This design was run with a modified .lib file in place of the original IHP SG13G2 PDK's. Gate delays, capacitances and power were changed (see the excerpt below), so these are not the results of the original IHP SG13G2. The PDK's .lef, .gds and wire RC files are unchanged.

## config.mk

```make
export PLATFORM = ihp-sg13g2
export DESIGN_NAME = ddr3_partial_wr_shaper_flat
export DESIGN_NICKNAME = d
export VERILOG_FILES = /design/src/rtl/ddr3_partial_wr_shaper_if.sv /design/src/rtl/ddr3_partial_wr_shaper.sv /design/src/flat_wrapper.sv
export SDC_FILE = /design/constraint.sdc
export NUM_CORES = 1
export LEC_CHECK = 0
export BUFFER_PORTS_ARGS = -buffer_cell sg13g2_buf_2
export CORE_UTILIZATION = 43
export CTS_CLUSTER_SIZE = 6
export DETAILED_ROUTE_END_ITERATION = 8
export HOLD_SLACK_MARGIN = 0.15
export LIB_FILES = /design/modified/sg13g2_stdcell_typ_1p20V_25C.lib
export PLACE_DENSITY = 0.84
export SYNTH_ARGS = -nofsm -noshare
export SYNTH_HDL_FRONTEND = slang
export SYNTH_SLANG_ARGS = --single-unit
```

## constraint.sdc

```tcl
create_clock -name clk_i -period 1.79 [get_ports clk_i]
set_input_delay 0 -clock clk_i [delete_from_list [all_inputs] [get_ports clk_i]]
set_output_delay 0 -clock clk_i [all_outputs]
set_load 0.02 [all_outputs]
```

## src/rtl/ddr3_partial_wr_shaper_if.sv

```systemverilog
// ---------------------------------------------------------------------------
// ddr3_partial_wr_shaper_if
// Write-data bus bundle for the DFI partial-write shaper.
//   seq_*  : sequencer -> shaper  (enable, data, byte mask; 1 = masked)
//   dfi_*  : shaper -> PHY        (enable, data, byte mask; 1 = masked)
// Modports: master = sequencer/PHY side (testbench), slave = shaper.
// ---------------------------------------------------------------------------
interface ddr3_partial_wr_shaper_if #(
  parameter int DATA_W = 32
);
  localparam int MASK_W = DATA_W / 8;

  logic              seq_wrdata_en_i;
  logic [DATA_W-1:0] seq_wrdata_i;
  logic [MASK_W-1:0] seq_wrdata_mask_i;
  logic              dfi_wrdata_en_o;
  logic [DATA_W-1:0] dfi_wrdata_o;
  logic [MASK_W-1:0] dfi_wrdata_mask_o;

  modport master (
    output seq_wrdata_en_i, seq_wrdata_i, seq_wrdata_mask_i,
    input  dfi_wrdata_en_o, dfi_wrdata_o, dfi_wrdata_mask_o
  );

  modport slave (
    input  seq_wrdata_en_i, seq_wrdata_i, seq_wrdata_mask_i,
    output dfi_wrdata_en_o, dfi_wrdata_o, dfi_wrdata_mask_o
  );
endinterface

```

## src/rtl/ddr3_partial_wr_shaper.sv

```systemverilog
// ---------------------------------------------------------------------------
// ddr3_partial_wr_shaper
// Registered DFI write-data shaper. Tracks the beat index inside each write
// burst and forces byte masks on beats that are not kept (head / window /
// bitmap modes). Enable, data and mask leave together one clock after entry.
//
// Ports
//   clk_i, rst_i     clock, async active-high reset
//   cfg_*            mode/start/len/bitmap, sampled at each burst start
//   bus (slave)      seq_* in, dfi_* out (see ddr3_partial_wr_shaper_if)
//   busy_o           high on the output cycle of every burst beat
//   burst_done_o     pulse with the last output beat of a burst
//   stat_clr_i       sync clear of the statistics counters
//   stat_bursts_o    completed bursts (saturating)
//   stat_masked_o    output beats force-masked (saturating)
//
// Build option: define PARTIAL_WR_STATS_EN to build the statistics counters;
// otherwise stat_*_o are tied to 0 and stat_clr_i is ignored.
// ---------------------------------------------------------------------------
module ddr3_partial_wr_shaper #(
  parameter  int DATA_W    = 32,
  parameter  int MAX_BEATS = 8,
  parameter  int CNT_W     = 16,
  localparam int MASK_W    = DATA_W / 8,
  localparam int BEAT_W    = $clog2(MAX_BEATS)
) (
  input  logic                  clk_i,
  input  logic                  rst_i,
  input  logic [1:0]            cfg_mode_i,
  input  logic [BEAT_W-1:0]     cfg_start_i,
  input  logic [BEAT_W:0]       cfg_len_i,
  input  logic [MAX_BEATS-1:0]  cfg_bitmap_i,
  ddr3_partial_wr_shaper_if.slave bus,
  output logic                  busy_o,
  output logic                  burst_done_o,
  input  logic                  stat_clr_i,
  output logic [CNT_W-1:0]      stat_bursts_o,
  output logic [CNT_W-1:0]      stat_masked_o
);

  typedef enum logic {S_IDLE, S_BURST} state_e;

  localparam logic [BEAT_W-1:0] LAST_BEAT = BEAT_W'(MAX_BEATS - 1);

  state_e                state_q, state_d;
  logic [BEAT_W-1:0]     beat_q, beat_d;
  logic                  start_burst;

  // Shadow config, captured at burst start
  logic [1:0]            mode_q;
  logic [BEAT_W-1:0]     start_q;
  logic [BEAT_W:0]       len_q;
  logic [MAX_BEATS-1:0]  bmp_q;

  // Config in effect for the beat entering this cycle
  logic [1:0]            mode_e;
  logic [BEAT_W-1:0]     start_e;
  logic [BEAT_W:0]       len_e;
  logic [MAX_BEATS-1:0]  bmp_e;
  logic [BEAT_W+1:0]     win_end;
  logic                  keep;

  logic                  out_en_q, out_last_q;
  logic [DATA_W-1:0]     out_data_q;
  logic [MASK_W-1:0]     out_mask_q;

  // Next-state / beat tracking. A full burst rolls straight into a new one
  // when enable stays high past the last beat.
  always_comb begin
    state_d     = state_q;
    beat_d      = beat_q;
    start_burst = 1'b0;
    if (bus.seq_wrdata_en_i) begin
      state_d = S_BURST;
      if (state_q == S_IDLE || beat_q == LAST_BEAT) begin
        start_burst = 1'b1;
        beat_d      = '0;
      end else begin
        beat_d = beat_q + 1'b1;
      end
    end else begin
      state_d = S_IDLE;
      beat_d  = '0;
    end
  end

  // The first beat of a burst must already see the new config, so it is
  // taken from the inputs directly in the same cycle it is latched.
  always_comb begin
    mode_e  = start_burst ? cfg_mode_i   : mode_q;
    start_e = start_burst ? cfg_start_i  : start_q;
    len_e   = start_burst ? cfg_len_i    : len_q;
    bmp_e   = start_burst ? cfg_bitmap_i : bmp_q;
    // Wide sum so start+len never wraps: window is clipped at the last beat.
    win_end = {2'b00, start_e} + {1'b0, len_e};
    keep    = 1'b1;
    case (mode_e)
      2'd1:    keep = ({1'b0, beat_d} < len_e);
      2'd2:    keep = (beat_d >= start_e) && ({2'b00, beat_d} < win_end);
      2'd3:    keep = bmp_e[beat_d];
      default: keep = 1'b1;
    endcase
  end

  always_ff @(posedge clk_i or posedge rst_i) begin
    if (rst_i) begin
      state_q    <= S_IDLE;
      beat_q     <= '0;
      mode_q     <= 2'd0;
      start_q    <= '0;
      len_q      <= '0;
      bmp_q      <= '0;
      out_en_q   <= 1'b0;
      out_last_q <= 1'b0;
      out_data_q <= '0;
      out_mask_q <= '1;
    end else begin
      state_q <= state_d;
      beat_q  <= beat_d;
      if (start_burst) begin
        mode_q  <= cfg_mode_i;
        start_q <= cfg_start_i;
        len_q   <= cfg_len_i;
        bmp_q   <= cfg_bitmap_i;
      end
      out_en_q   <= bus.seq_wrdata_en_i;
      out_last_q <= bus.seq_wrdata_en_i && (beat_d == LAST_BEAT);
      out_data_q <= bus.seq_wrdata_i;
      out_mask_q <= bus.seq_wrdata_en_i ? (bus.seq_wrdata_mask_i | {MASK_W{~keep}})
                                        : '1;
    end
  end

  assign bus.dfi_wrdata_en_o   = out_en_q;
  assign bus.dfi_wrdata_o      = out_data_q;
  assign bus.dfi_wrdata_mask_o = out_mask_q;
  assign busy_o                = out_en_q;
  // A full burst is known to end from the registered beat index. A short
  // burst only ends once enable drops, which is visible on the input in the
  // same cycle the last beat is presented, so that term is combinational.
  assign burst_done_o = out_en_q && (out_last_q || !bus.seq_wrdata_en_i);

`ifdef PARTIAL_WR_STATS_EN
  logic             keep_q;
  logic [CNT_W-1:0] bursts_q, masked_q;

  always_ff @(posedge clk_i or posedge rst_i) begin
    if (rst_i) begin
      keep_q   <= 1'b1;
      bursts_q <= '0;
      masked_q <= '0;
    end else begin
      keep_q <= keep;
      if (stat_clr_i) begin
        bursts_q <= '0;
        masked_q <= '0;
      end else begin
        if (burst_done_o && !(&bursts_q))          bursts_q <= bursts_q + 1'b1;
        if (out_en_q && !keep_q && !(&masked_q))   masked_q <= masked_q + 1'b1;
      end
    end
  end

  assign stat_bursts_o = bursts_q;
  assign stat_masked_o = masked_q;
`else
  logic unused_stat_clr;
  assign unused_stat_clr = stat_clr_i;
  assign stat_bursts_o   = '0;
  assign stat_masked_o   = '0;
`endif

endmodule

```

## src/flat_wrapper.sv

```systemverilog
// flat-port wrapper written by rule: the top's interface ports become plain ports
module ddr3_partial_wr_shaper_flat 
#(
  parameter  int DATA_W    = 32,
  parameter  int MAX_BEATS = 8,
  parameter  int CNT_W     = 16,
  localparam int MASK_W    = DATA_W / 8,
  localparam int BEAT_W    = $clog2(MAX_BEATS)
)
  (clk_i, rst_i, cfg_mode_i, cfg_start_i, cfg_len_i, cfg_bitmap_i, busy_o, burst_done_o, stat_clr_i, stat_bursts_o, stat_masked_o, bus_seq_wrdata_en_i, bus_seq_wrdata_i, bus_seq_wrdata_mask_i, bus_dfi_wrdata_en_o, bus_dfi_wrdata_o, bus_dfi_wrdata_mask_o);
  ddr3_partial_wr_shaper_if #(.DATA_W(DATA_W)) bus_i ();
  input  logic clk_i;
  input  logic rst_i;
  input  logic [1:0] cfg_mode_i;
  input  logic [BEAT_W-1:0] cfg_start_i;
  input  logic [BEAT_W:0] cfg_len_i;
  input  logic [MAX_BEATS-1:0] cfg_bitmap_i;
  output logic busy_o;
  output logic burst_done_o;
  input  logic stat_clr_i;
  output logic [CNT_W-1:0] stat_bursts_o;
  output logic [CNT_W-1:0] stat_masked_o;
  input wire logic [$bits(bus_i.seq_wrdata_en_i)-1:0] bus_seq_wrdata_en_i;
  input wire logic [$bits(bus_i.seq_wrdata_i)-1:0] bus_seq_wrdata_i;
  input wire logic [$bits(bus_i.seq_wrdata_mask_i)-1:0] bus_seq_wrdata_mask_i;
  output wire logic [$bits(bus_i.dfi_wrdata_en_o)-1:0] bus_dfi_wrdata_en_o;
  output wire logic [$bits(bus_i.dfi_wrdata_o)-1:0] bus_dfi_wrdata_o;
  output wire logic [$bits(bus_i.dfi_wrdata_mask_o)-1:0] bus_dfi_wrdata_mask_o;
  assign bus_i.seq_wrdata_en_i = bus_seq_wrdata_en_i;
  assign bus_i.seq_wrdata_i = bus_seq_wrdata_i;
  assign bus_i.seq_wrdata_mask_i = bus_seq_wrdata_mask_i;
  assign bus_dfi_wrdata_en_o = bus_i.dfi_wrdata_en_o;
  assign bus_dfi_wrdata_o = bus_i.dfi_wrdata_o;
  assign bus_dfi_wrdata_mask_o = bus_i.dfi_wrdata_mask_o;
  ddr3_partial_wr_shaper #(.DATA_W(DATA_W), .MAX_BEATS(MAX_BEATS), .CNT_W(CNT_W)) u_core (.clk_i(clk_i), .rst_i(rst_i), .cfg_mode_i(cfg_mode_i), .cfg_start_i(cfg_start_i), .cfg_len_i(cfg_len_i), .cfg_bitmap_i(cfg_bitmap_i), .bus(bus_i), .busy_o(busy_o), .burst_done_o(burst_done_o), .stat_clr_i(stat_clr_i), .stat_bursts_o(stat_bursts_o), .stat_masked_o(stat_masked_o));
endmodule
```

## ihp-sg13g2_excerpts/config.mk

```make
# From ihp-sg13g2/config.mk (excerpt)
# A value set with ?= is a default, which the design's own settings replace.
export DONT_USE_CELLS += \
sg13g2_lgcp_1 \
sg13g2_sighold \
sg13g2_slgcp_1 \
sg13g2_dfrbp_2
export MIN_ROUTING_LAYER    ?= Metal2
export MAX_ROUTING_LAYER    ?= Metal5
```

## ihp-sg13g2_excerpts/tech.lef

```lef
# From ihp-sg13g2/lef/sg13g2_tech.lef (excerpt)
LAYER Metal2
  TYPE ROUTING ;
  DIRECTION VERTICAL ;
  PITCH 0.48 ;
  WIDTH 0.20 ;
END Metal2
LAYER Metal3
  TYPE ROUTING ;
  DIRECTION HORIZONTAL ;
  PITCH 0.42 ;
  WIDTH 0.20 ;
END Metal3
LAYER Metal4
  TYPE ROUTING ;
  DIRECTION VERTICAL ;
  PITCH 0.48 ;
  WIDTH 0.20 ;
END Metal4
LAYER Metal5
  TYPE ROUTING ;
  DIRECTION HORIZONTAL ;
  PITCH 0.42 ;
  WIDTH 0.20 ;
END Metal5
# From ihp-sg13g2/lef/sg13g2_stdcell.lef (excerpt)
SITE CoreSite
  CLASS CORE ;
  SIZE 0.48 BY 3.78 ;
END CoreSite
```

## ihp-sg13g2_excerpts/setRC.tcl

```tcl
# From ihp-sg13g2/setRC.tcl (excerpt)
# kohm/um and pF/um, for estimates until the routed wires are extracted.
set_layer_rc -layer Metal2 -resistance 2.53519E-03 -capacitance 1.69121E-04
set_layer_rc -layer Metal3 -resistance 1.54329E-03 -capacitance 1.82832E-04
set_layer_rc -layer Metal4 -resistance 6.31424E-04 -capacitance 1.66454E-04
set_layer_rc -layer Metal5 -resistance 6.84051E-04 -capacitance 8.57431E-05
set_wire_rc -signal -resistance 2.07259E-03 -capacitance 1.73072E-04
set_wire_rc -clock -resistance 2.48603E-03 -capacitance 1.44812E-04
```

## ihp-sg13g2_excerpts/modified/cells.lib

```liberty
/* Modified .lib (not the original IHP SG13G2 values) */
/* Excerpt of the modified library that the flow read. It holds, for a selection of cell families,
   the type with the most total area after synthesis (run 1). It also covers part of the worst setup
   path after layout (run 1). Some of that path's arcs have their delay table, with only the index
   points near the path's slews and loads. Where several tables fit an arc's edges, the slowest sets
   its delay; tables that set no delay on this path are left out. Further tables are examples, with
   their first few index points only. Everything else is left out. */
/* /design/modified/sg13g2_stdcell_typ_1p20V_25C.lib (modified) */
library (sg13g2_stdcell_typ_1p20V_25C) {
  delay_model : table_lookup;
  capacitive_load_unit (1,pf);
  leakage_power_unit : "1pW";
  time_unit : "1ns";
  voltage_unit : "1V";
  input_threshold_pct_fall : 50;
  input_threshold_pct_rise : 50;
  nom_voltage : 1.2;
  output_threshold_pct_fall : 50;
  output_threshold_pct_rise : 50;
  slew_lower_threshold_pct_fall : 20;
  slew_lower_threshold_pct_rise : 20;
  slew_upper_threshold_pct_fall : 80;
  slew_upper_threshold_pct_rise : 80;
  power_lut_template (POWER_7x7ds1) {
    variable_1 : input_transition_time;
    variable_2 : total_output_net_capacitance;
  }
  lu_table_template (TIMING_DELAY_7x7ds1) {
    variable_1 : input_net_transition;
    variable_2 : total_output_net_capacitance;
  }
  power_lut_template (passive_POWER_7x1ds1) {
    variable_1 : input_transition_time;
  }
  cell (sg13g2_a21oi_1) {
    area : 9.072;
    cell_leakage_power : 164.847;
    pin (Y) {
      direction : "output";
      function : "!((A1*A2)+B1)";
      timing () {
        related_pin : "A2";
        timing_sense : negative_unate;
        timing_type : combinational;
        cell_fall (TIMING_DELAY_7x7ds1) {
          index_1 ("0.0186, 0.0966");
          index_2 ("0.001, 0.0234, 0.039");
          values ( \
            "0.0607797, 0.192158, 0.281132", \
            "0.10081, 0.24406, 0.333772" \
          );
        }
      }
    }
    pin (A1) {
      direction : "input";
      capacitance : 0.0029235;
      rise_capacitance : 0.00289634;
      fall_capacitance : 0.00295066;
    }
    pin (A2) {
      direction : "input";
      capacitance : 0.00295801;
      rise_capacitance : 0.00300295;
      fall_capacitance : 0.00291307;
    }
    pin (B1) {
      direction : "input";
      capacitance : 0.00279194;
      rise_capacitance : 0.00286034;
      fall_capacitance : 0.00272356;
    }
  }
  cell (sg13g2_and2_1) {
    area : 9.072;
    cell_leakage_power : 162.38;
    pin (X) {
      direction : "output";
      function : "(A*B)";
      timing () {
        related_pin : "A";
        timing_sense : positive_unate;
        timing_type : combinational;
        cell_rise (TIMING_DELAY_7x7ds1) {
          index_1 ("0.0186, 0.0966, 0.174");
          index_2 ("0.001, 0.0234, 0.039");
          values ( \
            "0.101435, 0.206675, 0.273541", \
            "0.150685, 0.257415, 0.324164", \
            "0.183005, 0.290998, 0.358093" \
          );
        }
      }
    }
    pin (A) {
      direction : "input";
      capacitance : 0.00233916;
      rise_capacitance : 0.00234082;
      fall_capacitance : 0.00233748;
    }
    pin (B) {
      direction : "input";
      capacitance : 0.00233323;
      rise_capacitance : 0.00238234;
      fall_capacitance : 0.00228412;
    }
  }
  cell (sg13g2_buf_1) {
    area : 7.2576;
    cell_leakage_power : 195.261;
    pin (X) {
      direction : "output";
      function : "A";
      internal_power () {
        related_pin : "A";
        rise_power (POWER_7x7ds1) {
          index_1 ("0.0186, 0.0966, 0.174");
          index_2 ("0.001, 0.0234, 0.039");
          values ( \
            "0.00445725, 0.00477705, 0.00476883", \
            "0.00424558, 0.00450771, 0.00456761", \
            "0.00427521, 0.0044675, 0.00447423" \
          );
        }
      }
    }
    pin (A) {
      direction : "input";
      capacitance : 0.00215022;
      rise_capacitance : 0.00217809;
      fall_capacitance : 0.00212235;
    }
  }
  cell (sg13g2_buf_2) {
    area : 9.072;
    pin (X) {
      direction : "output";
      function : "A";
      timing () {
        related_pin : "A";
        timing_sense : positive_unate;
        timing_type : combinational;
        cell_fall (TIMING_DELAY_7x7ds1) {
          index_1 ("0.0966, 0.174");
          index_2 ("0.001, 0.0468");
          values ( \
            "0.112901, 0.185773", \
            "0.140571, 0.215652" \
          );
        }
      }
    }
    pin (A) {
      direction : "input";
      capacitance : 0.0024883;
      rise_capacitance : 0.00252985;
      fall_capacitance : 0.00244674;
    }
  }
  cell (sg13g2_dfrbpq_1) {
    area : 48.9888;
    cell_leakage_power : 694.302;
    pin (Q) {
      direction : "output";
      function : "IQ";
    }
    pin (CLK) {
      direction : "input";
      capacitance : 0.00340671;
      rise_capacitance : 0.0036523;
      fall_capacitance : 0.00312018;
      internal_power () {
        rise_power (passive_POWER_7x1ds1) {
          index_1 ("0.0186, 0.0966, 0.174");
          values ( \
            "0.0107154, 0.0103407, 0.0103663" \
          );
        }
      }
    }
    pin (D) {
      direction : "input";
      capacitance : 0.00174613;
      rise_capacitance : 0.00173372;
      fall_capacitance : 0.00175856;
    }
    pin (RESET_B) {
      direction : "input";
      capacitance : 0.00625659;
      rise_capacitance : 0.00626881;
      fall_capacitance : 0.00624641;
    }
    ff (IQ,IQN) {
      clear : "RESET_B'";
      clocked_on : "CLK";
      next_state : "D";
    }
  }
  cell (sg13g2_dfrbpq_2) {
    area : 50.8032;
    pin (Q) {
      direction : "output";
      function : "IQ";
      timing () {
        related_pin : "CLK";
        timing_sense : non_unate;
        timing_type : rising_edge;
        cell_rise (TIMING_DELAY_7x7ds1) {
          index_1 ("0.0186, 0.0966");
          index_2 ("0.001, 0.0468");
          values ( \
            "0.177528, 0.2536", \
            "0.21733, 0.293392" \
          );
        }
      }
    }
    pin (CLK) {
      direction : "input";
      capacitance : 0.00341824;
      rise_capacitance : 0.00366426;
      fall_capacitance : 0.00313122;
    }
    pin (D) {
      direction : "input";
      capacitance : 0.00175063;
      rise_capacitance : 0.0017384;
      fall_capacitance : 0.00176289;
    }
    pin (RESET_B) {
      direction : "input";
      capacitance : 0.00631079;
      rise_capacitance : 0.00632353;
      fall_capacitance : 0.00630017;
    }
    ff (IQ,IQN) {
      clear : "RESET_B'";
      clocked_on : "CLK";
      next_state : "D";
    }
  }
  cell (sg13g2_inv_1) {
    area : 5.4432;
    cell_leakage_power : 81.2741;
    pin (Y) {
      direction : "output";
      function : "!(A)";
      timing () {
        related_pin : "A";
        timing_sense : negative_unate;
        timing_type : combinational;
        cell_rise (TIMING_DELAY_7x7ds1) {
          index_1 ("0.0186, 0.0966");
          index_2 ("0.001, 0.0234");
          values ( \
            "0.020976, 0.0865948", \
            "0.0406301, 0.129927" \
          );
        }
      }
    }
    pin (A) {
      direction : "input";
      capacitance : 0.00329757;
      rise_capacitance : 0.00335708;
      fall_capacitance : 0.00323807;
    }
  }
  cell (sg13g2_mux2_1) {
    area : 18.144;
    cell_leakage_power : 367.045;
    pin (X) {
      direction : "output";
      function : "(!S*A0)+(S*A1)";
      timing () {
        related_pin : "A0";
        timing_sense : positive_unate;
        timing_type : combinational;
        cell_rise (TIMING_DELAY_7x7ds1) {
          index_1 ("0.0186, 0.0966, 0.174");
          index_2 ("0.001, 0.0234");
          values ( \
            "0.0824283, 0.156109", \
            "0.119481, 0.193509", \
            "0.144695, 0.219655" \
          );
        }
      }
      internal_power () {
        related_pin : "S";
        rise_power (POWER_7x7ds1) {
          index_1 ("0.0186, 0.0966");
          index_2 ("0.001, 0.0234");
          values ( \
            "0.00989368, 0.0103085", \
            "0.00979412, 0.0101879" \
          );
        }
      }
    }
    pin (A0) {
      direction : "input";
      capacitance : 0.00266933;
      rise_capacitance : 0.00271009;
      fall_capacitance : 0.00262856;
    }
    pin (A1) {
      direction : "input";
      capacitance : 0.00276923;
      rise_capacitance : 0.00280982;
      fall_capacitance : 0.00272863;
    }
    pin (S) {
      direction : "input";
      capacitance : 0.0048483;
      rise_capacitance : 0.00489273;
      fall_capacitance : 0.00480387;
    }
  }
  cell (sg13g2_nand2_1) {
    area : 7.2576;
    pin (Y) {
      direction : "output";
      function : "!(A*B)";
      timing () {
        related_pin : "B";
        timing_sense : negative_unate;
        timing_type : combinational;
        cell_rise (TIMING_DELAY_7x7ds1) {
          index_1 ("0.0186, 0.0966");
          index_2 ("0.001, 0.0234, 0.039");
          values ( \
            "0.0275383, 0.0938465, 0.138877", \
            "0.0543261, 0.138812, 0.185134" \
          );
        }
      }
    }
    pin (A) {
      direction : "input";
      capacitance : 0.0026262;
      rise_capacitance : 0.00266415;
      fall_capacitance : 0.00258824;
    }
    pin (B) {
      direction : "input";
      capacitance : 0.00271009;
      rise_capacitance : 0.00281739;
      fall_capacitance : 0.00260278;
    }
  }
  cell (sg13g2_nand4_1) {
    area : 10.8864;
    cell_leakage_power : 132.779;
    pin (Y) {
      direction : "output";
      function : "!(A*B*C*D)";
    }
    pin (A) {
      direction : "input";
      capacitance : 0.00261264;
      rise_capacitance : 0.00264125;
      fall_capacitance : 0.00258402;
    }
    pin (B) {
      direction : "input";
      capacitance : 0.00273941;
      rise_capacitance : 0.00282735;
      fall_capacitance : 0.00265146;
    }
    pin (C) {
      direction : "input";
      capacitance : 0.00275645;
      rise_capacitance : 0.00285596;
      fall_capacitance : 0.00265695;
    }
    pin (D) {
      direction : "input";
      capacitance : 0.0027294;
      rise_capacitance : 0.00284036;
      fall_capacitance : 0.00261845;
    }
  }
  cell (sg13g2_nor2_1) {
    area : 7.2576;
    cell_leakage_power : 166.676;
    pin (Y) {
      direction : "output";
      function : "!(A+B)";
      timing () {
        related_pin : "A";
        timing_sense : negative_unate;
        timing_type : combinational;
        cell_rise (TIMING_DELAY_7x7ds1) {
          index_1 ("0.0186, 0.0966");
          index_2 ("0.001, 0.0234");
          values ( \
            "0.0557907, 0.22998", \
            "0.0872621, 0.271373" \
          );
        }
      }
    }
    pin (A) {
      direction : "input";
      capacitance : 0.00270621;
      rise_capacitance : 0.00268084;
      fall_capacitance : 0.00273157;
    }
    pin (B) {
      direction : "input";
      capacitance : 0.00259796;
      rise_capacitance : 0.00266357;
      fall_capacitance : 0.00253235;
    }
  }
  cell (sg13g2_o21ai_1) {
    area : 9.072;
    cell_leakage_power : 222.886;
    pin (Y) {
      direction : "output";
      function : "!((A1+A2)*B1)";
      timing () {
        related_pin : "A2";
        timing_sense : negative_unate;
        timing_type : combinational;
        cell_rise (TIMING_DELAY_7x7ds1) {
          index_1 ("0.0186, 0.0966, 0.174");
          index_2 ("0.001, 0.0234, 0.039");
          values ( \
            "0.0982528, 0.363492, 0.543876", \
            "0.147668, 0.423347, 0.604323", \
            "0.182351, 0.481816, 0.663528" \
          );
        }
      }
    }
    pin (A1) {
      direction : "input";
      capacitance : 0.00310183;
      rise_capacitance : 0.00318705;
      fall_capacitance : 0.00301661;
    }
    pin (A2) {
      direction : "input";
      capacitance : 0.00307335;
      rise_capacitance : 0.00324534;
      fall_capacitance : 0.00290137;
    }
    pin (B1) {
      direction : "input";
      capacitance : 0.00295286;
      rise_capacitance : 0.00303565;
      fall_capacitance : 0.00287007;
    }
  }
  cell (sg13g2_or2_1) {
    area : 9.072;
    cell_leakage_power : 109.15;
    pin (X) {
      direction : "output";
      function : "(A+B)";
      timing () {
        related_pin : "A";
        timing_sense : positive_unate;
        timing_type : combinational;
        cell_rise (TIMING_DELAY_7x7ds1) {
          index_1 ("0.0186, 0.0966, 0.174");
          index_2 ("0.001, 0.0234");
          values ( \
            "0.100333, 0.217767", \
            "0.166484, 0.28485", \
            "0.209145, 0.329058" \
          );
        }
      }
    }
    pin (A) {
      direction : "input";
      capacitance : 0.00278969;
      rise_capacitance : 0.00277901;
      fall_capacitance : 0.00280035;
    }
    pin (B) {
      direction : "input";
      capacitance : 0.00259575;
      rise_capacitance : 0.00265432;
      fall_capacitance : 0.00253716;
    }
  }
  cell (sg13g2_tielo) {
    area : 7.2576;
    cell_leakage_power : 105.862;
    pin (L_LO) {
      direction : "output";
      function : "0";
    }
  }
  cell (sg13g2_xnor2_1) {
    area : 14.5152;
    cell_leakage_power : 325.261;
    pin (Y) {
      direction : "output";
      function : "!(A^B)";
      timing () {
        related_pin : "A";
        timing_sense : positive_unate;
        timing_type : combinational;
        when : "B";
        cell_fall (TIMING_DELAY_7x7ds1) {
          index_1 ("0.0186, 0.0966, 0.174");
          index_2 ("0.001, 0.0234");
          values ( \
            "0.107501, 0.253605", \
            "0.161168, 0.307578", \
            "0.196563, 0.343694" \
          );
        }
      }
    }
    pin (A) {
      direction : "input";
      capacitance : 0.00489096;
      rise_capacitance : 0.00491983;
      fall_capacitance : 0.00486208;
    }
    pin (B) {
      direction : "input";
      capacitance : 0.00442683;
      rise_capacitance : 0.00444536;
      fall_capacitance : 0.0044083;
    }
  }
}
```

# results with the modified .lib
### The excerpt's cells in the synthesized netlist (run 1)

Cells by type:

| library cell | count | area of all instances (um^2) |
|---|---|---|
| dfrbpq_1 | 58 | 2,841.4 |
| buf_1 | 38 | 275.8 |
| mux2_1 | 13 | 235.9 |
| o21ai_1 | 20 | 181.4 |
| a21oi_1 | 16 | 145.2 |
| inv_1 | 20 | 108.9 |
| nand4_1 | 9 | 98.0 |
| nand2_1 | 13 | 94.3 |
| nor2_1 | 12 | 87.1 |
| and2_1 | 9 | 81.6 |
| xnor2_1 | 2 | 29.0 |
| or2_1 | 2 | 18.1 |
| tielo | 1 | 7.3 |
| other types (13) | 33 | 377.2 |
| all cells | 246 | 4,581.1 |

### Cell delays on the worst setup path of the routed design (run 1)

With extracted wires. A load is pins plus wire; the timer also models wire resistance, so a delay can differ from the table's value at that load.

| launch | value |
|---|---|
| kind | reg-to-reg |
| clock arrival at the launching flip-flop | 0.3776 ns |

Arc by arc:

| library cell | pins | edges | wire delay to the input (ns) | input transition (ns) | output load (pF) | cell delay (ns) | output arrival (ns) |
|---|---|---|---|---|---|---|---|
| dfrbpq_2 | CLK -> Q | rise -> rise | 0.0000 | 0.0376 | 0.0329 | 0.2400 | 0.6175 |
| nand2_2 | A -> Y | rise -> fall | 0.0004 | 0.0821 | 0.0096 | 0.0696 | 0.6876 |
| xnor2_1 | A -> Y | fall -> fall | 0.0001 | 0.0518 | 0.0133 | 0.2104 | 0.8981 |
| buf_2 | A -> X | fall -> fall | 0.0002 | 0.1436 | 0.0171 | 0.1556 | 1.0539 |
| nand2_1 | B -> Y | fall -> rise | 0.0001 | 0.0482 | 0.0118 | 0.0731 | 1.1271 |
| a21oi_1 | A2 -> Y | rise -> fall | 0.0001 | 0.0661 | 0.0040 | 0.1037 | 1.2309 |
| o21ai_1 | A1 -> Y | fall -> rise | 0.0000 | 0.0803 | 0.0074 | 0.2275 | 1.4584 |
| buf_2 | A -> X | rise -> rise | 0.0001 | 0.1854 | 0.0267 | 0.1869 | 1.6454 |
| nand4_1 | D -> Y | rise -> fall | 0.0005 | 0.0788 | 0.0070 | 0.1568 | 1.8027 |
| o21ai_1 | A2 -> Y | fall -> rise | 0.0001 | 0.1348 | 0.0094 | 0.2724 | 2.0752 |

| end of the path | value |
|---|---|
| arrival time | 2.0754 ns |
| data required time | 1.9788 ns |
| slack | -0.0966 ns |

# results with the modified .lib
==> results by group, run 1 <==
Timing
  – Endpoints failing setup: 4
  – Final setup skew: 0.00432 ns
  – Final period utilization: 1.05
  – Crit path time final: 1.89 ns
  – RSZ-0062 raised after global routing: true
  – Post-route setup slack: -0.0966 ns
  – Fmax: 530 MHz
  – Final Hold Viols: 0
  – Max transition margin: 0.871
  – Fin. max-slew vios: 0
  – Max-fanout violation count: 1
  – Slew @ Worst Pin: 0.324 ns

Route
  – Avg Vias per Cell: 5.56
  – DR pass1 iterations: 4
  – WL final: 13800 um
  – Vias: 2602
  – Remaining DRCs: 0
  – WL per Instance: 29.5 um
  – ANT nets after route: 0
  – Starting DRT DRC Count: 211

Power and ir drop
  – P per Cell Area: 447 nW/um^2
  – Leak: 436 nW
  – Total power: 3.29 mW
  – Peak VDD IR: 4.31 mV

Floorplanning
  – Die width: 138 um
  – Die Area: 19100 um^2
  – Tap Count: 0
  – Starting Density: 0.454
  – Row count: 26
  – Ports: 128
  – Core Area: 10100 um^2
  – Die Y: 138 um

Worst setup path
  – Worst path slowest cell: o21ai_1
  – CP Cell Sequence: nand2_2, xnor2_1, buf_2, nand2_1, a21oi_1, o21ai_1, buf_2, nand4_1, o21ai_1
  – Kind of critical path: flip-flop to flip-flop
  – Slowest Stage Delay on Critical Path: 0.27 ns
  – Reg2reg setup slack: -0.1 ns
  – Critical Path AT: 2.08 ns
  – Crit Path Max Fanout: 7
  – Crit path launch: u_core.beat_q[0]
  – Crit end category: flip-flop
  – Data required, critical path: 1.98 ns
  – Buf/Inv on CP: 2
  – Top delay family on crit path: compound AO/OA/AOI/OAI gates
  – Start of the worst register-to-register path: u_core.beat_q[0]
  – Setup crit start kind: flip-flop

Global route
  – Largest net degree at the start of global routing: 17
  – Global-route usage over all layers: 0.0892
  – Antenna violations before repair: 0
  – Total grt overflow: 0
  – First-pass GRT wire length: 18600 um
  – Vias in the first global route: 2534

Clock tree
  – H-tree depth: 4
  – Clock Path Buffers: 2
  – Worst-Skew Late Latency: 0.38 ns
  – Total CTS buffers: 17
  – Clock Tree Root: buf_4
  – Clock sinks: 58
  – CTS tree: done
  – Clk slew on worst S/H paths: 0.04 ns

Synthesis
  – Complex-gate fraction of the synthesized area: 0.101
  – Cell variety after synth: 26
  – Synth Area per Inst: 18.6 um^2
  – Cell Area, Synth: 4580 um^2
  – Register bit total from synthesis: 58
  – Seq/Total Area, Yosys: 0.620
  – Largest family of logic cells by synthesized area: simple AND/OR/NAND/NOR gates
  – Post-synthesis xor/xnor area fraction: 0.00951
  – Mux contribution to synthesized area: 0.0515
  – Yosys warnings: 1
  – Area share of and/or/nand/nor cells after synthesis: 0.124
  – Mapped Cells: 246

Job
  – Maxcap violations: 0

Finish
  – Fill cell count: 379
  – Non-filler instance count after layout: 468
  – Multi-input logic area: 1360 um^2
  – Ant diodes: 0
  – Final core occ: 0.728
  – Share of cells above drive strength 1: 0.303
  – P&R area growth vs syn: 60.4%
  – FF/Latch Area: 2850 um^2
  – Layout Nets: 521

Hold path
  – HP Start: bus_seq_wrdata_i[3]
  – Path type of the worst min-delay path: input pin to flip-flop

Place
  – Placed cell count: 365
  – PortBufs: 94
  – Place WS: -0.0922 ns
  – DP HPWL: 8300 um
  – GP Congestion: 0.573

Outcome
  – Failing checks: max-fanout violations, negative setup slack
  – Status: finished, violations left
worst register-to-register path, stage by stage, from the launching register on:
cell and delay, ns:
dfrbpq_2 0.24, nand2_2 0.07, xnor2_1 0.21, buf_2 0.16, nand2_1 0.07, a21oi_1 0.10
o21ai_1 0.23, buf_2 0.19, nand4_1 0.16, o21ai_1 0.27
worst paths after layout:
check,to,cells past startpoint
min in group asynchronous,u_core.bus.dfi_wrdata_o[17],3
max in group asynchronous,u_core.mode_q[1],4
max,u_core.bus.dfi_wrdata_mask_o[0],9
max reg2reg,u_core.bus.dfi_wrdata_mask_o[0],9
min,u_core.bus.dfi_wrdata_o[3],2
min reg2reg,u_core.bmp_q[4],1
state kept, by name, indices dropped and copies added, names as in the netlist:
name / cells
u_core.bus.dfi_wrdata_en_o: 1
u_core.start_q: 3
u_core.bmp_q: 8
u_core.out_last_q: 1
u_core.mode_q: 2
u_core.len_q: 4
u_core.bus.dfi_wrdata_mask_o: 4
u_core.bus.dfi_wrdata_o: 32
u_core.beat_q: 3
layout by cell type, fill, tap and decap left out, types with 9 or more instances in the layout:
cell	Yosys	layout
buf_2	0	103
dlygate4sd3_1	0	69
dfrbpq_1	58	54
buf_1	38	36
tielo	1	32
inv_1	20	20
o21ai_1	20	20
buf_8	1	16
mux2_1	13	13
a21oi_1	16	12
nor2_1	12	11
nand2_1	13	10
nand4_1	9	9
synthesized netlist by cell type (all sizes together):
master | instances | share of area
nor3 | 4 | 0.0095
inv | 20 | 0.024
dfrbpq | 58 | 0.62
nand2 | 13 | 0.021
nand2b | 5 | 0.0099
and2 | 9 | 0.018
buf | 40 | 0.069
a221oi | 3 | 0.0095
xnor2 | 2 | 0.0063
a21o | 2 | 0.0055
nor2b | 2 | 0.0040
nand3b | 2 | 0.0055
nor2 | 12 | 0.019
mux2 | 13 | 0.051
o21ai | 20 | 0.040
a22oi | 6 | 0.014
a21oi | 16 | 0.032
or2 | 2 | 0.0040
nand4 | 9 | 0.021
tielo | 1 | 0.0016
or3 | 1 | 0.0028
xor2 | 1 | 0.0032
nand3 | 5 | 0.0099
per-stage QoR:
stage               instance area [um^2]  TNS, ns  hold slack (ns)
global route                        7350   -0.853            0.134
CTS                                 7000        0            0.151
finish                              7350   -0.187            0.164
global placement                    5590        0            0.103
floorplan                           4810        0           0.0342
detailed placement                  5590   -0.213            0.103
routing by layer:
layer / up-vias / wire length (um) / GRT usage / part of all wire
Metal1: 1251 / - / - / -
Metal2: 1224 / 6930 / 0.218 / 0.50
Metal3: 124 / 5940 / 0.142 / 0.43
Metal4: 3 / 928 / 0.00706 / 0.067
Metal5: - / 16 / 0 / 0.0012
what timing repair did:
item                                   in CTS  in global routing
setup endpoints to repair                   4                  4
gates resized for setup                     5                 16
hold buffers                               55                 14
setup buffers                               2                  9
pin swaps                                   5                 15
endpoints found under the hold margin      56                 14
power by group:
part | internal (mW) | total [mW] | switching [mW]
Clock | 0.620 | 1.07 | 0.447
Sequential | 1.78 | 1.82 | 0.0374
Combinational | 0.191 | 0.403 | 0.212
area by class of cell:
class / instances / area share
inverter: 20 / 0.0148
clock buffer: 23 / 0.0652
timing repair buffer: 208 / 0.316
sequential: 58 / 0.388
tie: 32 / 0.0316
multi-input combinational: 127 / 0.184
kinds of logic (layout without fill, tap and decap cells):
kind of cell	count (synthesis)	after routing
DFF	58	58
other	1	32
muxes	13	13
AOI/OAI and AO/OA	47	47
buffers and inverters	60	251
xor gates and xnor gates	3	3
and+or+nand+nor	64	64
No activity file was read; power rests on OpenSTA's default activity.
==> run 2, diff against run 1 <==
Settings changed: CORE_UTILIZATION 43 to 48, PLACE_DENSITY 0.84 to 0.89.
Clock period 1.79 ns to 2.02 ns, I/O delays scaled along.
# results with the modified .lib
==> results by group, run 2 (synthesis gave the netlist of run 1 again) <==
Outcome
  – Status: finished, violations left
  – Failing checks: max-fanout violations, negative setup slack

Route
  – Avg Vias per Cell: 6.55 (+18%)
  – WL Metal2: 7690 um (+11%)
  – Remaining DRCs: 0 (unchanged)
  – DR WL Metal3: 6810 um (+15%)
  – Starting DRT DRC Count: 459 (+120%)
  – DR pass1 iterations: 5 (+1)
  – Routed Metal4 length: 3320 um (+260%)
  – WL per Instance: 38.5 um (+31%)
  – ANT nets after route: 0 (unchanged)
  – Vias: 3054 (+17%)
  – WL final: 18000 um (+30%)

Worst setup path
  – Data required, critical path: 2.22 ns (+0.24 ns)
  – Slowest Stage Delay on Critical Path: 0.31 ns (+0.04 ns)
  – Kind of critical path: flip-flop to flip-flop
  – Worst path slowest cell: a221oi_1
  – Crit Path Max Fanout: 8 (+1)
  – Setup crit start kind: flip-flop
  – Critical Path AT: 2.47 ns (+0.39 ns)
  – Top delay family on crit path: compound AO/OA/AOI/OAI gates
  – Buf/Inv on CP: 1 (-1)
  – Crit end category: flip-flop
  – CP Cell Sequence: nand4_1, and2_2, a221oi_1, o21ai_1, a22oi_1, buf_2, nand4_1, o21ai_1

Timing
  – Setup TNS: -0.961 ns (-0.774 ns)
  – Post-route setup slack: -0.254 ns (-0.157 ns)
  – Hold Worst Slack: 0.175 ns (+0.0107 ns)
  – Fin. max-slew vios: 0 (unchanged)
  – Endpoints failing setup: 4 (unchanged)
  – Fmax: 440 MHz (-17%)
  – Max transition margin: 0.852 (-0.0190)
  – Final setup skew: 0.00591 ns (+0.00159 ns)
  – Slew @ Worst Pin: 0.371 ns (+0.0475 ns)
  – Max-fanout violation count: 1 (unchanged)
  – Crit path time final: 2.27 ns (+0.387 ns)
  – Final Hold Viols: 0 (unchanged)
  – Final period utilization: 1.13 (+0.0716)

Global route
  – Global-route usage over all layers: 0.120 (+0.0304)
  – Antenna violations before repair: 0 (unchanged)
  – Total grt overflow: 0 (unchanged)
  – Vias in the first global route: 2692 (+6.2%)
  – Largest net degree at the start of global routing: 17 (unchanged)
  – First-pass GRT wire length: 21900 um (+18%)

Clock tree
  – Clk slew on worst S/H paths: 0.04 ns (about the same)
  – Clock Tree Root: buf_4
  – Total CTS buffers: 17 (unchanged)
  – CTS tree: done
  – Clock Path Buffers: 2 (unchanged)
  – Worst-Skew Late Latency: 0.39 ns (about the same)
  – Clock sinks: 58 (unchanged)
  – H-tree depth: 4 (unchanged)

Floorplanning
  – Row count: 25 (-3.8%)
  – Tap Count: 0 (unchanged)
  – Starting Density: 0.500 (+0.0462)
  – Ports: 128 (unchanged)
  – Core Area: 9160 um^2 (-9.2%)
  – Die Y: 133 um (-4.0%)
  – Die Area: 17600 um^2 (-7.8%)
  – Die width: 133 um (-4.0%)

Power and ir drop
  – Switch share: 0.232 (+0.0199)
  – Switching Power: 0.694 mW (-0.28%)
  – Total power: 2.99 mW (-8.9%)
  – Int Pwr: 2.30 mW (-11%)
  – Peak VDD IR: 5.25 mV (+22%)
  – Leak: 340 nW (-22%)
  – P per Cell Area: 404 nW/um^2 (-9.6%)
  – Flop pwr share: 0.539 (-0.014)
  – Logic pwr share: 0.131 (+0.008)
  – Clock share of power: 0.329 (+0.004)

Finish
  – Ant diodes: 0 (unchanged)
  – FF/Latch Area: 2850 um^2 (about the same)
  – Non-filler instance count after layout: 466 (-0.43%)
  – Multi-input logic area: 1340 um^2 (-0.94%)
  – Finished layout cell area: 7410 um^2 (+0.81%)
  – Share of cells above drive strength 1: 0.292 (-0.0116)
  – Layout Nets: 519 (-0.38%)
  – Commonest cells after routing, fill and taps aside: buf_2 (99), dlygate4sd3_1 (77), dfrbpq_1 (55)
  – P&R area growth vs syn: 61.7%
  – Leading cell type in the layout, fill and taps excluded: buf_2
  – Fill cell count: 269 (-29%)
  – Max reg flops: 32 (unchanged)

Job
  – Maxcap violations: 0 (unchanged)

Place
  – Cell Area, Placed: 5510 um^2 (-1.5%)
  – DP HPWL: 8030 um (-3.2%)
  – PortBufs: 94 (unchanged)
  – GP Congestion: 0.566 (-1.1%)
  – Placed cell count: 353 (-3.3%)

Hold path
  – Path type of the worst min-delay path: input pin to flip-flop
run 2: path summary, 6_finish.rpt:
check                                    startpoint                              end  slack, ns  cells past startpoint
max in group asynchronous                     rst_i                  u_core.bmp_q[4]       0.82                      5
worst max-delay path               u_core.beat_q[1]  u_core.bus.dfi_wrdata_mask_o[1]      -0.25                      8
worst min register to register      u_core.bmp_q[5]                  u_core.bmp_q[5]       0.36                      1
worst min-delay path            bus_seq_wrdata_i[0]       u_core.bus.dfi_wrdata_o[0]       0.18                      2
worst max register to register     u_core.beat_q[1]  u_core.bus.dfi_wrdata_mask_o[1]      -0.25                      8
min in group asynchronous                     rst_i       u_core.bus.dfi_wrdata_o[6]       0.53                      3
run 2: what timing repair did:
item,4_1_cts,5_1_grt
setup buffers,0,13
endpoints found under the setup margin,0,4
endpoints found under the hold margin,59,3
gates resized for setup,0,14
hold buffers,74,3
run 2: final cells by class:
type | instances | share of cell area
repair buffers | 206 | 0.324
flip-flops and latches | 58 | 0.384
clock buffers | 23 | 0.0647
multi-input cells | 127 | 0.181
inverters | 20 | 0.0147
tie cells | 32 | 0.0314
run 2: power by group through the flow:
stage | combinational (mW) | sequential (mW) | clock [mW]
2_1_floorplan | 0.158 | 1.63 | 0
3_3_place_gp | 0.246 | 1.62 | 0
3_5_place_dp | 0.256 | 1.62 | 0
4_1_cts | 0.331 | 1.61 | 0.930
5_1_grt | 0.412 | 1.62 | 1.03
6_report | 0.393 | 1.62 | 0.986
run 2: routing by layer:
layer,GRT usage,part of all wire,vias to the layer above
Metal5,0,0.0072,-
Metal4,0.0220,0.19,27
Metal3,0.165,0.38,378
Metal2,0.313,0.43,1401
Metal1,-,-,1248
run 2: stage by stage:
step / util / setup WS [ns]
after floorplan: - / 0.281
after global placement: 0.602 / 0.224
after detailed placement: 0.602 / 0.128
after CTS: 0.786 / 0.0328
after global routing: 0.808 / -0.236
final: 0.808 / -0.254
